<file path="src/rtl/dram_array_ctrl_if.sv">
// CPU-side request/response bus of the DRAM array controller.
// The master drives single-beat requests; the slave (controller) answers
// with req_ready and, for reads, a one-cycle rsp_valid strobe.
interface dram_array_ctrl_if #(
  parameter int DATA_W = 32,
  parameter int LANES  = 4,
  parameter int ADDR_W = 12
);
  logic              req_valid;
  logic              req_ready;
  logic              req_we;
  logic [ADDR_W-1:0] req_addr;
  logic [DATA_W-1:0] req_wdata;
  logic [LANES-1:0]  req_be;
  logic              rsp_valid;
  logic [DATA_W-1:0] rsp_rdata;

  modport master (
    output req_valid, req_we, req_addr, req_wdata, req_be,
    input  req_ready, rsp_valid, rsp_rdata
  );

  modport slave (
    input  req_valid, req_we, req_addr, req_wdata, req_be,
    output req_ready, rsp_valid, rsp_rdata
  );
endinterface

</file>
<file path="src/rtl/dram_array_ctrl.sv">
// Controller for a word-wide memory made of multiplexed-address DRAM chips.
// Each accepted request runs a fixed ROW -> COL -> PRE sequence on one bank
// line; a free-running timer requests CAS-before-RAS refresh of all banks,
// which takes priority over new requests. All chip strobes are registered.
// BANKS must be a power of two and at least 2.
module dram_array_ctrl #(
  parameter int DATA_W       = 32,
  parameter int LANE_W       = 8,
  parameter int BANKS        = 4,
  parameter int ROW_W        = 5,
  parameter int COL_W        = 5,
  parameter int T_RCD        = 2,
  parameter int T_CAS        = 2,
  parameter int T_RP         = 2,
  parameter int REF_INTERVAL = 256,
  localparam int LANES  = DATA_W / LANE_W,
  localparam int BANK_W = $clog2(BANKS),
  localparam int MUX_W  = (ROW_W > COL_W) ? ROW_W : COL_W,
  localparam int ADDR_W = BANK_W + ROW_W + COL_W
) (
  input  logic              clk,
  input  logic              rst,
  dram_array_ctrl_if.slave  bus,
  output logic [MUX_W-1:0]  dram_addr,
  output logic [BANKS-1:0]  dram_ras_n,
  output logic [LANES-1:0]  dram_cas_n,
  output logic              dram_we_n,
  output logic [DATA_W-1:0] dram_dq_out,
  output logic              dram_dq_oe,
  input  logic [DATA_W-1:0] dram_dq_in,
  output logic              ref_busy
);

  // Phase counter must hold the longest phase length minus one.
  localparam int CNT_MAX = ((T_RCD + T_CAS) > T_RP) ? (T_RCD + T_CAS) : T_RP;
  localparam int CNT_W   = $clog2(CNT_MAX + 1);
  localparam int REF_W   = $clog2(REF_INTERVAL);

  typedef enum logic [2:0] {
    IDLE,
    ROW,
    COL,
    PRE,
    RCBR,
    RREF
  } state_t;

  state_t             state;
  logic [CNT_W-1:0]   cnt;
  logic [REF_W-1:0]   ref_cnt;
  logic               ref_pending;
  logic               lat_we;
  logic [COL_W-1:0]   lat_col;
  logic [DATA_W-1:0]  lat_wdata;
  logic [LANES-1:0]   lat_be;
  logic               rsp_valid_q;
  logic [DATA_W-1:0]  rsp_rdata_q;

  logic [BANK_W-1:0]  req_bank;
  logic [ROW_W-1:0]   req_row;
  logic [COL_W-1:0]   req_col;

  assign req_bank = bus.req_addr[ADDR_W-1 -: BANK_W];
  assign req_row  = bus.req_addr[COL_W +: ROW_W];
  assign req_col  = bus.req_addr[COL_W-1:0];

  // Ready comes only from registered state, so it never depends on req_valid.
  assign bus.req_ready = (state == IDLE) && !ref_pending;
  assign bus.rsp_valid = rsp_valid_q;
  assign bus.rsp_rdata = rsp_rdata_q;

  // Access/refresh sequencer with the refresh timer; every chip strobe is a register.
  always_ff @(posedge clk) begin
    if (rst) begin
      state       <= IDLE;
      cnt         <= '0;
      ref_cnt     <= REF_W'(REF_INTERVAL - 1);
      ref_pending <= 1'b0;
      ref_busy    <= 1'b0;
      lat_we      <= 1'b0;
      lat_col     <= '0;
      lat_wdata   <= '0;
      lat_be      <= '0;
      dram_addr   <= '0;
      dram_ras_n  <= '1;
      dram_cas_n  <= '1;
      dram_we_n   <= 1'b1;
      dram_dq_out <= '0;
      dram_dq_oe  <= 1'b0;
      rsp_valid_q <= 1'b0;
      rsp_rdata_q <= '0;
    end else begin
      rsp_valid_q <= 1'b0;

      if (ref_cnt == '0) begin
        ref_cnt <= REF_W'(REF_INTERVAL - 1);
      end else begin
        ref_cnt <= ref_cnt - 1'b1;
      end

      case (state)
        IDLE: begin
          if (ref_pending) begin
            state       <= RCBR;
            ref_pending <= 1'b0;
            ref_busy    <= 1'b1;
            dram_cas_n  <= '0;
          end else if (bus.req_valid) begin
            state      <= ROW;
            cnt        <= CNT_W'(T_RCD - 1);
            lat_we     <= bus.req_we;
            lat_col    <= req_col;
            lat_wdata  <= bus.req_wdata;
            lat_be     <= bus.req_be;
            dram_ras_n <= ~(BANKS'(1) << req_bank);
            dram_addr  <= MUX_W'(req_row);
          end
        end

        ROW: begin
          if (cnt != '0) begin
            cnt <= cnt - 1'b1;
          end else begin
            state     <= COL;
            cnt       <= CNT_W'(T_CAS - 1);
            dram_addr <= MUX_W'(lat_col);
            if (lat_we) begin
              dram_cas_n  <= ~lat_be;
              dram_we_n   <= 1'b0;
              dram_dq_oe  <= 1'b1;
              dram_dq_out <= lat_wdata;
            end else begin
              dram_cas_n <= '0;
            end
          end
        end

        COL: begin
          if (cnt != '0) begin
            cnt <= cnt - 1'b1;
          end else begin
            state      <= PRE;
            cnt        <= CNT_W'(T_RP - 1);
            dram_ras_n <= '1;
            dram_cas_n <= '1;
            dram_we_n  <= 1'b1;
            dram_dq_oe <= 1'b0;
            if (!lat_we) begin
              rsp_rdata_q <= dram_dq_in;
              rsp_valid_q <= 1'b1;
            end
          end
        end

        PRE: begin
          if (cnt != '0) begin
            cnt <= cnt - 1'b1;
          end else if (ref_pending) begin
            // A refresh that expired during the access starts with no idle gap.
            state       <= RCBR;
            ref_pending <= 1'b0;
            ref_busy    <= 1'b1;
            dram_cas_n  <= '0;
          end else begin
            state    <= IDLE;
            ref_busy <= 1'b0;
          end
        end

        RCBR: begin
          state      <= RREF;
          cnt        <= CNT_W'(T_RCD + T_CAS - 1);
          dram_ras_n <= '0;
        end

        RREF: begin
          if (cnt != '0) begin
            cnt <= cnt - 1'b1;
          end else begin
            state      <= PRE;
            cnt        <= CNT_W'(T_RP - 1);
            dram_ras_n <= '1;
            dram_cas_n <= '1;
          end
        end

        default: begin
          state <= IDLE;
        end
      endcase

      // Expiry sets the single pending flag last so it is never lost to a clear.
      if (ref_cnt == '0) begin
        ref_pending <= 1'b1;
      end
    end
  end

endmodule

</file>
<file path="src/flat_wrapper.sv">
// flat-port wrapper written by rule: the top's interface ports become plain ports
module dram_array_ctrl_flat 
#(
  parameter int DATA_W       = 32,
  parameter int LANE_W       = 8,
  parameter int BANKS        = 4,
  parameter int ROW_W        = 5,
  parameter int COL_W        = 5,
  parameter int T_RCD        = 2,
  parameter int T_CAS        = 2,
  parameter int T_RP         = 2,
  parameter int REF_INTERVAL = 256,
  localparam int LANES  = DATA_W / LANE_W,
  localparam int BANK_W = $clog2(BANKS),
  localparam int MUX_W  = (ROW_W > COL_W) ? ROW_W : COL_W,
  localparam int ADDR_W = BANK_W + ROW_W + COL_W
)
  (clk, rst, dram_addr, dram_ras_n, dram_cas_n, dram_we_n, dram_dq_out, dram_dq_oe, dram_dq_in, ref_busy, bus_req_valid, bus_req_we, bus_req_addr, bus_req_wdata, bus_req_be, bus_req_ready, bus_rsp_valid, bus_rsp_rdata);
  dram_array_ctrl_if #(.DATA_W(DATA_W), .LANES(4), .ADDR_W(12)) bus_i ();
  input  logic clk;
  input  logic rst;
  output logic [MUX_W-1:0] dram_addr;
  output logic [BANKS-1:0] dram_ras_n;
  output logic [LANES-1:0] dram_cas_n;
  output logic dram_we_n;
  output logic [DATA_W-1:0] dram_dq_out;
  output logic dram_dq_oe;
  input  logic [DATA_W-1:0] dram_dq_in;
  output logic ref_busy;
  input wire logic [$bits(bus_i.req_valid)-1:0] bus_req_valid;
  input wire logic [$bits(bus_i.req_we)-1:0] bus_req_we;
  input wire logic [$bits(bus_i.req_addr)-1:0] bus_req_addr;
  input wire logic [$bits(bus_i.req_wdata)-1:0] bus_req_wdata;
  input wire logic [$bits(bus_i.req_be)-1:0] bus_req_be;
  output wire logic [$bits(bus_i.req_ready)-1:0] bus_req_ready;
  output wire logic [$bits(bus_i.rsp_valid)-1:0] bus_rsp_valid;
  output wire logic [$bits(bus_i.rsp_rdata)-1:0] bus_rsp_rdata;
  assign bus_i.req_valid = bus_req_valid;
  assign bus_i.req_we = bus_req_we;
  assign bus_i.req_addr = bus_req_addr;
  assign bus_i.req_wdata = bus_req_wdata;
  assign bus_i.req_be = bus_req_be;
  assign bus_req_ready = bus_i.req_ready;
  assign bus_rsp_valid = bus_i.rsp_valid;
  assign bus_rsp_rdata = bus_i.rsp_rdata;
  dram_array_ctrl #(.DATA_W(DATA_W), .LANE_W(LANE_W), .BANKS(BANKS), .ROW_W(ROW_W), .COL_W(COL_W), .T_RCD(T_RCD), .T_CAS(T_CAS), .T_RP(T_RP), .REF_INTERVAL(REF_INTERVAL)) u_core (.clk(clk), .rst(rst), .bus(bus_i), .dram_addr(dram_addr), .dram_ras_n(dram_ras_n), .dram_cas_n(dram_cas_n), .dram_we_n(dram_we_n), .dram_dq_out(dram_dq_out), .dram_dq_oe(dram_dq_oe), .dram_dq_in(dram_dq_in), .ref_busy(ref_busy));
endmodule
</file>
<file path="config.mk">
export PLATFORM = asap7
export DESIGN_NAME = dram_array_ctrl_flat
export DESIGN_NICKNAME = d
export VERILOG_FILES = /design/src/rtl/dram_array_ctrl_if.sv /design/src/rtl/dram_array_ctrl.sv /design/src/flat_wrapper.sv
export SDC_FILE = /design/constraint.sdc
export NUM_CORES = 1
export LEC_CHECK = 0
export BUFFER_PORTS_ARGS = -buffer_cell BUFx4_ASAP7_75t_R
export CAP_MARGIN = 10
export CORE_UTILIZATION = 30
export CORNER = TC
export CTS_BUF_LIST = BUFx4_ASAP7_75t_R BUFx8_ASAP7_75t_R BUFx16f_ASAP7_75t_R
export DETAILED_ROUTE_END_ITERATION = 10
export PLACE_DENSITY_LB_ADDON = 0.12
export SLEW_MARGIN = 20
export SYNTH_ARGS = -nofsm -noshare
export SYNTH_HDL_FRONTEND = slang
export SYNTH_SLANG_ARGS = --single-unit
export TNS_END_PERCENT = 10
</file>
<file path="constraint.sdc">
# times in ps, capacitances in fF
create_clock -name clk -period 800 [get_ports clk]
set_clock_uncertainty 10 [all_clocks]
set_input_delay 40 -clock clk [delete_from_list [all_inputs] [get_ports clk]]
set_output_delay 40 -clock clk [all_outputs]
set_load 0.5 [all_outputs]
</file>
==> impl_metrics.py, run 1 <==
metrics = {
    "placed_design": {
        "gp_congestion": 0.504,
        "place_hpwl_um": 1270,
        "port_buffers": 165,
    },
    "worst_setup_path": {
        "cp-start-kind": "flip-flop",
        "end_kind": "flip-flop",
        "crit_type": "flip-flop to flip-flop",
        "critPathMaxFanout": 36,
        "worstPathRequired_ps": 888,
        "arrival_ps": 532,
    },
    "cells_and_area": {
        "fin_nets": 1097,
        "drive_gt1_share_pct": 59.6,
        "multi_input_area_um2": 35.8,
        "fin_util_pct": 46.1,
        "final.fill_count": 1395,
        "areaGrowthSynthToFinish_pct": 49.9,
        "final_cell_mix": "240 x BUFx2, 167 x BUFx4, 138 x DFFHQNx1",
        "num_antenna_cells": 0,
        "mostFrequentLayoutCell": "BUFx2",
        "register_area_um2": 40.2,
    },
    "pwr": {
        "ir_worst_vdd_v": 0.00228,
        "leakage_uw": 0.132,
        "power.density_nw_per_um2": 7330,
        "combPwrFrac_pct": 34.0,
        "seq_power_share_pct": 35.5,
        "p_int_uw": 652,
        "power.share.switching_pct": 29.9,
        "switching_power_uw": 278,
        "clock_power_share_pct": 30.4,
    },
    "hold_path": {
        "hold_path.class": "input port to flip-flop",
    },
    "global_route": {
        "grt_max_degree": 85,
        "grt_overflow": 0,
        "grt_pass1_vias": 6700,
        "grt_first_pass_wirelength_um": 3100,
        "grt_use_total_pct": 6.83,
    },
    "sta": {
        "tightest_slew_ps": 271,
        "finalCritPeriodShare_pct": 55.5,
        "hold_viol": 0,
        "rsz0062_at_grt": "no",
        "fmax_mhz": 2250,
        "finalSetupViolations": 0,
        "slew_headroom_pct": 15.2,
        "setup_tns_ps": 0,
        "timing.final.crit_period_ps": 444,
        "timing.hold.ws_ps": 5.70,
        "report.final.slew_viol_count": 0,
    },
    "floorplanning": {
        "start_util_pct": 30.7,
        "rows": 61,
        "io_pins": 166,
        "chipWidth_um": 18.8,
        "die_area_um2": 354,
        "core_area_um2": 276,
        "fp.dieH_um": 18.8,
    },
    "yosys": {
        "synth.top_cell.area_share_pct": 47.5,
        "yosys.area_share.simple_pct": 16.2,
        "synthCells": 635,
        "synth-seq-area-share_pct": 47.5,
        "ys_top_cells_by_area": "DFFHQNx1 47%, OA211x2 16%, NAND2x1 9.7%",
        "synth_nets": 719,
        "ys_warn_count": 1,
        "synth_comb_area_leader": "compound AO/OA/AOI/OAI gates",
        "synth_compound_area_share_pct": 24.7,
        "syn_area_um2": 84.8,
        "synth_cell_types": 28,
        "synth-xor-area-share_pct": 1.32,
        "synth_top_area_cell": "DFFHQNx1",
        "synth_seq_cells": 138,
        "synth.avg_cell_area_um2": 0.133,
        "synth_fa_ha_area_share_pct": 0,
    },
    "clock_tree": {
        "cts-root-buf": "BUFx4",
        "cts_hold_buf": 182,
        "cts_tree": "built",
        "clk_pin_slew_worst_paths_ps": 16,
        "htreeDepth": 4,
        "post_cts_resized": 0,
        "clk_path_buf_depth": 2,
        "cts_setup_buffers": 0,
        "clk-insertion-delay-late_ps": 106,
        "clock-sinks": 138,
        "numCtsBuffers": 17,
    },
    "detailed_routing": {
        "vias": 6936,
        "routed_wirelength_um": 1980,
        "first_pass_iters": 4,
        "drt_iter0_markers": 164,
        "via_per_inst": 6.04,
        "drc": 0,
        "post_drt_wl_per_cell_um": 1.72,
        "drtAntennaViolNets": 0,
    },
    "run": {
        "drv_cap": 0,
    },
    "outcome": {
        "status": "completed",
    },
}
## power by group through the flow
stage / Sequential, uW / Clock (uW) / Combinational, uW
3_3_place_gp: 341 / 0 / 265
5_1_grt: 334 / 294 / 333
2_1_floorplan: 322 / 0 / 231
4_1_cts: 331 / 287 / 306
6_report: 331 / 283 / 317
3_5_place_dp: 337 / 0 / 272
## cell families after synthesis
logic type / Yosys count
AO/OA/AOI/OAI: 195
XOR/XNOR: 7
AND/OR/NAND/NOR: 149
buffers and inverters: 146
flip-flops: 138
## routing by layer
| layer | global-route usage [%] | vias to the layer above | wire [um] |
|---|---|---|---|
| M7 | 0 | - | 0 |
| M6 | 0 | 0 | 0 |
| M5 | 2.94 | 0 | 112 |
| M4 | 2.38 | 121 | 129 |
| M3 | 14.2 | 292 | 972 |
| M2 | 13.9 | 3646 | 761 |
| M1 | - | 2877 | - |
## synth_stat cells
library cell,instances
AOI21x1,2
OA211x2,115
BUFx2,32
AO21x1,53
OR2x2,5
AND2x2,5
NAND2x1,94
AND4x1,3
AND2x4,1
OR4x1,2
AND3x1,7
OA21x2,23
BUFx6f,6
OA33x2,1
BUFx3,8
NAND3x1,3
INVx2,5
XNOR2x2,3
XOR2x2,4
OR3x1,12
AND3x4,2
DFFHQNx1,138
BUFx4f,5
AND3x2,3
INVx1,90
AOI211x1,1
NAND2x2,1
NOR2x1,11
## per-stage QoR
stage / setup slack (ps) / instances / area (um2) / power, uW
finish: 356 / 1148 / 127 / 930
global route: 339 / 1148 / 127 / 961
CTS: 359 / 1090 / 123 / 923
detailed placement: 384 / 876 / 101 / 610
global placement: 351 / 874 / 101 / 606
floorplan: 534 / 635 / 84.8 / 554
## layout make-up
type                    count  share of cell area [%]
well taps                 122                    2.80
repair buffers            410                    27.5
clock buffers              21                    4.96
inverters                  95                    3.34
multi-input cells         351                    28.2
clock inverters            11                    1.53
flip-flops and latches    138                    31.7
## registers in the layout, summed over array words and instances (netlist names), 3 cells and up
| name | cells |
|---|---|
| u_core.dram_cas_n | 4 |
| u_core.cnt | 3 |
| u_core.lat_col | 5 |
| u_core.ref_cnt | 8 |
| u_core.dram_ras_n | 4 |
| u_core.bus.rsp_rdata | 32 |
| u_core.lat_wdata | 32 |
| u_core.lat_be | 4 |
| u_core.dram_addr | 5 |
| u_core.dram_dq_out | 32 |
| u_core.state | 3 |
## path summary, 6_finish.rpt
path | start | endpoint | slack [ps] | depth (start not counted)
min | bus_req_valid | u_core.state[2] | 6 | 5
min reg2reg | u_core.dram_we_n | u_core.dram_we_n | 56 | 2
max reg2reg | u_core.state[1] | u_core.bus.rsp_rdata[29] | 356 | 6
max | u_core.state[1] | u_core.bus.rsp_rdata[29] | 356 | 6
## worst max-delay path, stage by stage, from the launching register on
cell	delay [ps]
DFFHQNx1	97
INVx1	40
AND2x2	32
AND3x2	88
NAND2x2	76
OA211x2	57
BUFx2	22
Power figures use the tool's default switching activity.
==> inputs of run 2 (changes only) <==
clock period = 367 ps   (was 800 ps; I/O delays follow)
==> impl_metrics.py, run 2 (synthesis gave the netlist of run 1 again) <==
metrics = {
    "floorplanning": {
        "rows": 61,
        "fp.dieH_um": 18.8,
        "chipWidth_um": 18.8,
        "die_area_um2": 354,
        "core_area_um2": 276,
        "io_pins": 166,
        "start_util_pct": 30.7,
    },
    "worst_setup_path": {
        "reg2reg_depth": 6,
        "critPathBufInv": 2,
        "cp_slowest_stage_delay_ps": 87,
        "arrival_ps": 435,
        "critPathMaxFanout": 68,
        "crit_type": "flip-flop to flip-flop",
        "worstSetupStartpoint": "u_core.state[2]",
        "slowest_stage": "DFFHQNx2",
        "cp.depth": 6,
        "end_kind": "flip-flop",
        "cp-start-kind": "flip-flop",
        "cp_common_cell": "NAND2x1",
        "reg2reg_to": "u_core.lat_wdata[7]",
        "path_delay_family": "simple AND/OR/NAND/NOR gates",
        "r2r-start": "u_core.state[2]",
        "r2r_setup_slack_ps": 13,
        "crit_path_end": "u_core.lat_wdata[7]",
        "worstPathRequired_ps": 448,
        "path_cells": "AND4x1 -> NAND2x1 -> BUFx6f -> NAND2x1 -> OA211x2 -> BUFx2",
    },
    "pwr": {
        "ir_worst_vdd_v": 0.00453,
        "leakage_uw": 0.140,
        "power_uw": 2060,
        "power.density_nw_per_um2": 15400,
    },
    "clock_tree": {
        "clock-sinks": 138,
        "clk-insertion-delay-late_ps": 106,
        "cts-root-buf": "BUFx4",
        "clk_pin_slew_worst_paths_ps": 15,
        "clk_path_buf_depth": 2,
        "cts_tree": "built",
        "htreeDepth": 4,
        "numCtsBuffers": 17,
    },
    "sta": {
        "tightest_slew_ps": 197,
        "finalCritPeriodShare_pct": 96.4,
        "finalSetupViolations": 0,
        "slew_headroom_pct": 38.5,
        "setup_tns_ps": 0,
        "fmax_mhz": 2830,
        "report.final.slew_viol_count": 0,
        "rsz0062_at_grt": "no",
        "hold_viol": 0,
        "timing.final.crit_period_ps": 354,
    },
    "global_route": {
        "grt_pass1_vias": 6659,
        "grt_use_total_pct": 6.87,
        "grt_first_pass_wirelength_um": 3130,
        "grt_overflow": 0,
        "grt_max_degree": 129,
    },
    "placed_design": {
        "placedCellCount": 882,
        "dpl_cell_area_um2": 102,
        "gp_congestion": 0.520,
        "port_buffers": 165,
        "place_hpwl_um": 1270,
    },
    "detailed_routing": {
        "drc": 0,
        "via_per_inst": 5.88,
        "post_drt_wl_per_cell_um": 1.68,
        "routed_wirelength_um": 2090,
        "first_pass_iters": 4,
        "vias": 7326,
        "drt_iter0_markers": 144,
        "drtAntennaViolNets": 0,
    },
    "cells_and_area": {
        "num_antenna_cells": 0,
        "drive_gt1_share_pct": 63.1,
        "register_area_um2": 40.3,
        "final.fill_count": 1361,
        "finalNonFillerCells": 1245,
        "fin_nets": 1194,
        "design_area_um2": 134,
        "mostFrequentLayoutCell": "BUFx2",
        "areaGrowthSynthToFinish_pct": 58.2,
        "multi_input_area_um2": 35.8,
        "final_cell_mix": "331 x BUFx2, 166 x BUFx4, 137 x DFFHQNx1",
        "fin_util_pct": 48.6,
    },
    "outcome": {
        "status": "completed",
    },
    "hold_path": {
        "hold_path.class": "input port to flip-flop",
        "hold_start": "bus_req_addr[11]",
    },
    "run": {
        "drv_cap": 0,
    },
}
-- run 2: changes by cell type in the layout (fill, tap and decap cells not counted), sizes merged --
| cell | change |
|---|---|
| INV | +1 |
| CKINVDC | -1 |
| BUF | +97 |
-- run 2: power by group --
part           switching, uW  leakage [uW]  internal [uW]
clock                    232        0.0113            382
sequential              73.2        0.0306            633
combinational            314        0.0982            429
-- run 2: what timing repair did --
action | 4_1_cts | 5_1_grt
hold buffers | 186 | 145
resized for setup | 0 | 1
setup buffers | 0 | 0
hold endpoints to repair | 96 | 88
setup endpoints to repair | 0 | 16
-- run 2: through the flow --
| stage | hold slack [ps] | setup slack (ps) |
|---|---|---|
| final | 4.55 | 13.2 |
| after global routing | 0.789 | 10.5 |
| after CTS | -59.4 | 28.2 |
| after detailed placement | 41.5 | 49.4 |
| after global placement | 40.9 | 52.4 |
| after floorplan | 26.4 | 101 |
-- run 2: tightest hold or removal path, stage by stage --
cell and delay [ps]:
BUFx2 13, BUFx4 22, INVx1 8, OA21x2 23, OR3x1 27, OA21x2 23
-- run 2: layout make-up --
cell class                      instances  area share, %
Clock inverter                         11           1.34
Tap cell                              122           2.65
Clock buffer                           21           4.64
Multi-Input combinational cell        351           26.7
Inverter                               95           3.16
Sequential cell                       138           30.0
Timing Repair Buffer                  507           31.5
-- run 2: per-layer routing --
| metal | share of wire [%] | routed length [um] | up-vias | track usage [%] |
|---|---|---|---|---|
| M1 | - | - | 3071 | - |
| M7 | 0 | 0 | - | 0 |
| M3 | 48 | 1010 | 328 | 13.6 |
| M4 | 6.5 | 135 | 124 | 2.47 |
| M6 | 0 | 0 | 0 | 0 |
| M2 | 40 | 835 | 3803 | 15.0 |
| M5 | 5.4 | 112 | 0 | 2.61 |
-- run 2: worst min-delay path by stage --
stage | to | slack [ps] | cells past startpoint
finish | u_core.dram_ras_n[3] | 5 | 6
global route | u_core.dram_ras_n[3] | 0.8 | 6
CTS | u_core.bus.rsp_rdata[3] | -59 | 2
detailed placement | u_core.ref_pending | 41 | 2
global placement | u_core.ref_pending | 41 | 2
floorplan | u_core.ref_pending | 26 | 2
==> inputs of run 3 (changes only) <==
REMOVE_ABC_BUFFERS = 1   (was default)
==> impl_metrics.py, run 3 (synthesis gave the netlist of run 1 again) <==
metrics = {
    "outcome": {
        "status": "completed",
    },
    "worst_setup_path": {
        "cp-start-kind": "flip-flop",
        "cp_slowest_stage_delay_ps": 83,
        "crit_type": "flip-flop to flip-flop",
        "critPathMaxFanout": 65,
        "end_kind": "flip-flop",
        "slowest_stage": "DFFHQNx1",
        "reg2reg_depth": 6,
        "path_cells": "INVx1 -> AND3x4 -> AND3x2 -> BUFx10 -> NAND2x1 -> OA211x2",
        "worstPathRequired_ps": 446,
        "arrival_ps": 429,
    },
    "clock_tree": {
        "cts_hold_buf": 183,
        "numCtsBuffers": 17,
        "cts-root-buf": "BUFx4",
        "clk-insertion-delay-late_ps": 105,
        "cts_setup_buffers": 0,
        "clk_path_buf_depth": 2,
        "cts_tree": "built",
        "clk_pin_slew_worst_paths_ps": 14,
        "post_cts_resized": 0,
        "clock-sinks": 138,
        "htreeDepth": 4,
    },
    "sta": {
        "timing.final.crit_period_ps": 350,
        "finalSetupViolations": 0,
        "report.final.slew_viol_count": 0,
        "hold_viol": 0,
        "fmax_mhz": 2860,
        "timing.hold.ws_ps": 5.38,
        "setup_tns_ps": 0,
        "tightest_slew_ps": 182,
        "rsz0062_at_grt": "no",
        "slew_headroom_pct": 43.1,
        "finalCritPeriodShare_pct": 95.4,
    },
    "pwr": {
        "seq_power_share_pct": 35.3,
        "ir_worst_vdd_v": 0.00536,
        "leakage_uw": 0.138,
        "switching_power_uw": 599,
        "power.density_nw_per_um2": 15100,
        "p_int_uw": 1410,
        "power.share.switching_pct": 29.9,
        "clock_power_share_pct": 28.5,
        "combPwrFrac_pct": 36.2,
    },
    "global_route": {
        "grt_overflow": 0,
        "grt_first_pass_wirelength_um": 3070,
        "grt_max_degree": 70,
        "grt_use_total_pct": 6.72,
        "grt_pass1_vias": 6559,
    },
    "cells_and_area": {
        "mostFrequentLayoutCell": "BUFx2",
        "areaGrowthSynthToFinish_pct": 56.4,
        "final_cell_mix": "324 x BUFx2, 166 x BUFx4, 138 x DFFHQNx1",
        "multi_input_area_um2": 35.8,
        "fin_nets": 1187,
        "fin_util_pct": 48.1,
        "final.fill_count": 1371,
        "num_antenna_cells": 0,
        "register_area_um2": 40.2,
        "drive_gt1_share_pct": 62.8,
    },
    "detailed_routing": {
        "vias": 7387,
        "drtAntennaViolNets": 0,
        "via_per_inst": 5.97,
        "post_drt_wl_per_cell_um": 1.64,
        "routed_wirelength_um": 2030,
        "drt_iter0_markers": 170,
        "drc": 0,
        "first_pass_iters": 2,
    },
    "hold_path": {
        "hold_path.class": "input port to flip-flop",
        "holdPathStages": 6,
    },
    "floorplanning": {
        "chipWidth_um": 18.8,
        "die_area_um2": 354,
        "fp.dieH_um": 18.8,
        "core_area_um2": 276,
        "start_util_pct": 30.7,
        "rows": 61,
        "io_pins": 166,
    },
    "placed_design": {
        "place_hpwl_um": 1290,
        "gp_congestion": 0.546,
        "port_buffers": 165,
    },
    "run": {
        "drv_cap": 0,
    },
}
==> run 3: critical path: cells and delay by family (launching register included) <==
family	cells	cell delay [ps]
simple gates	3	93
flops	1	83
buf+inv	2	60
compound gates	1	32
==> run 3: routing by layer <==
layer | up-vias | global-route usage [%] | wire (um)
M6 | 0 | 0 | 0
M2 | 3886 | 15.7 | 858
M4 | 77 | 3.19 | 202
M7 | - | 0 | 0
M5 | 0 | 2.15 | 68
M3 | 368 | 12.2 | 902
M1 | 3056 | - | -
==> run 3: cell type report <==
type / count / share of cell area [%]
Timing Repair Buffer: 500 / 31.5
Sequential cell: 138 / 30.4
Multi-Input combinational cell: 351 / 27.0
Clock buffer: 19 / 4.32
Inverter: 95 / 3.20
Tap cell: 122 / 2.68
Clock inverter: 12 / 0.968
==> run 3: path summary, 6_finish.rpt <==
| path | start | endpoint | slack, ps |
|---|---|---|---|
| worst min-delay path | bus_req_addr[10] | u_core.dram_ras_n[3] | 5 |
| worst max register to register | u_core.state[0] | u_core.dram_dq_out[27] | 17 |
| worst max-delay path | u_core.state[0] | u_core.dram_dq_out[27] | 17 |
| worst min register to register | u_core.dram_we_n | u_core.dram_we_n | 57 |
==> run 3: through the flow <==
| step | setup WS [ps] | power [uW] | cell area [um2] | cells |
|---|---|---|---|---|
| 5_1_grt | 14.9 | 2070 | 133 | 1237 |
| 2_1_floorplan | -178 | 1180 | 80.3 | 584 |
| 3_3_place_gp | 52.5 | 1330 | 102 | 882 |
| 6_report | 16.9 | 2000 | 133 | 1237 |
| 4_1_cts | 29.9 | 1970 | 122 | 1096 |
| 3_5_place_dp | 50.8 | 1330 | 102 | 882 |
==> run 3: power by group through the flow <==
stage | combinational [uW] | sequential, uW | clock [uW]
after floorplan | 448 | 731 | 0
after global placement | 608 | 721 | 0
after detailed placement | 611 | 722 | 0
after CTS | 685 | 708 | 580
after global routing | 763 | 713 | 596
final | 726 | 708 | 570
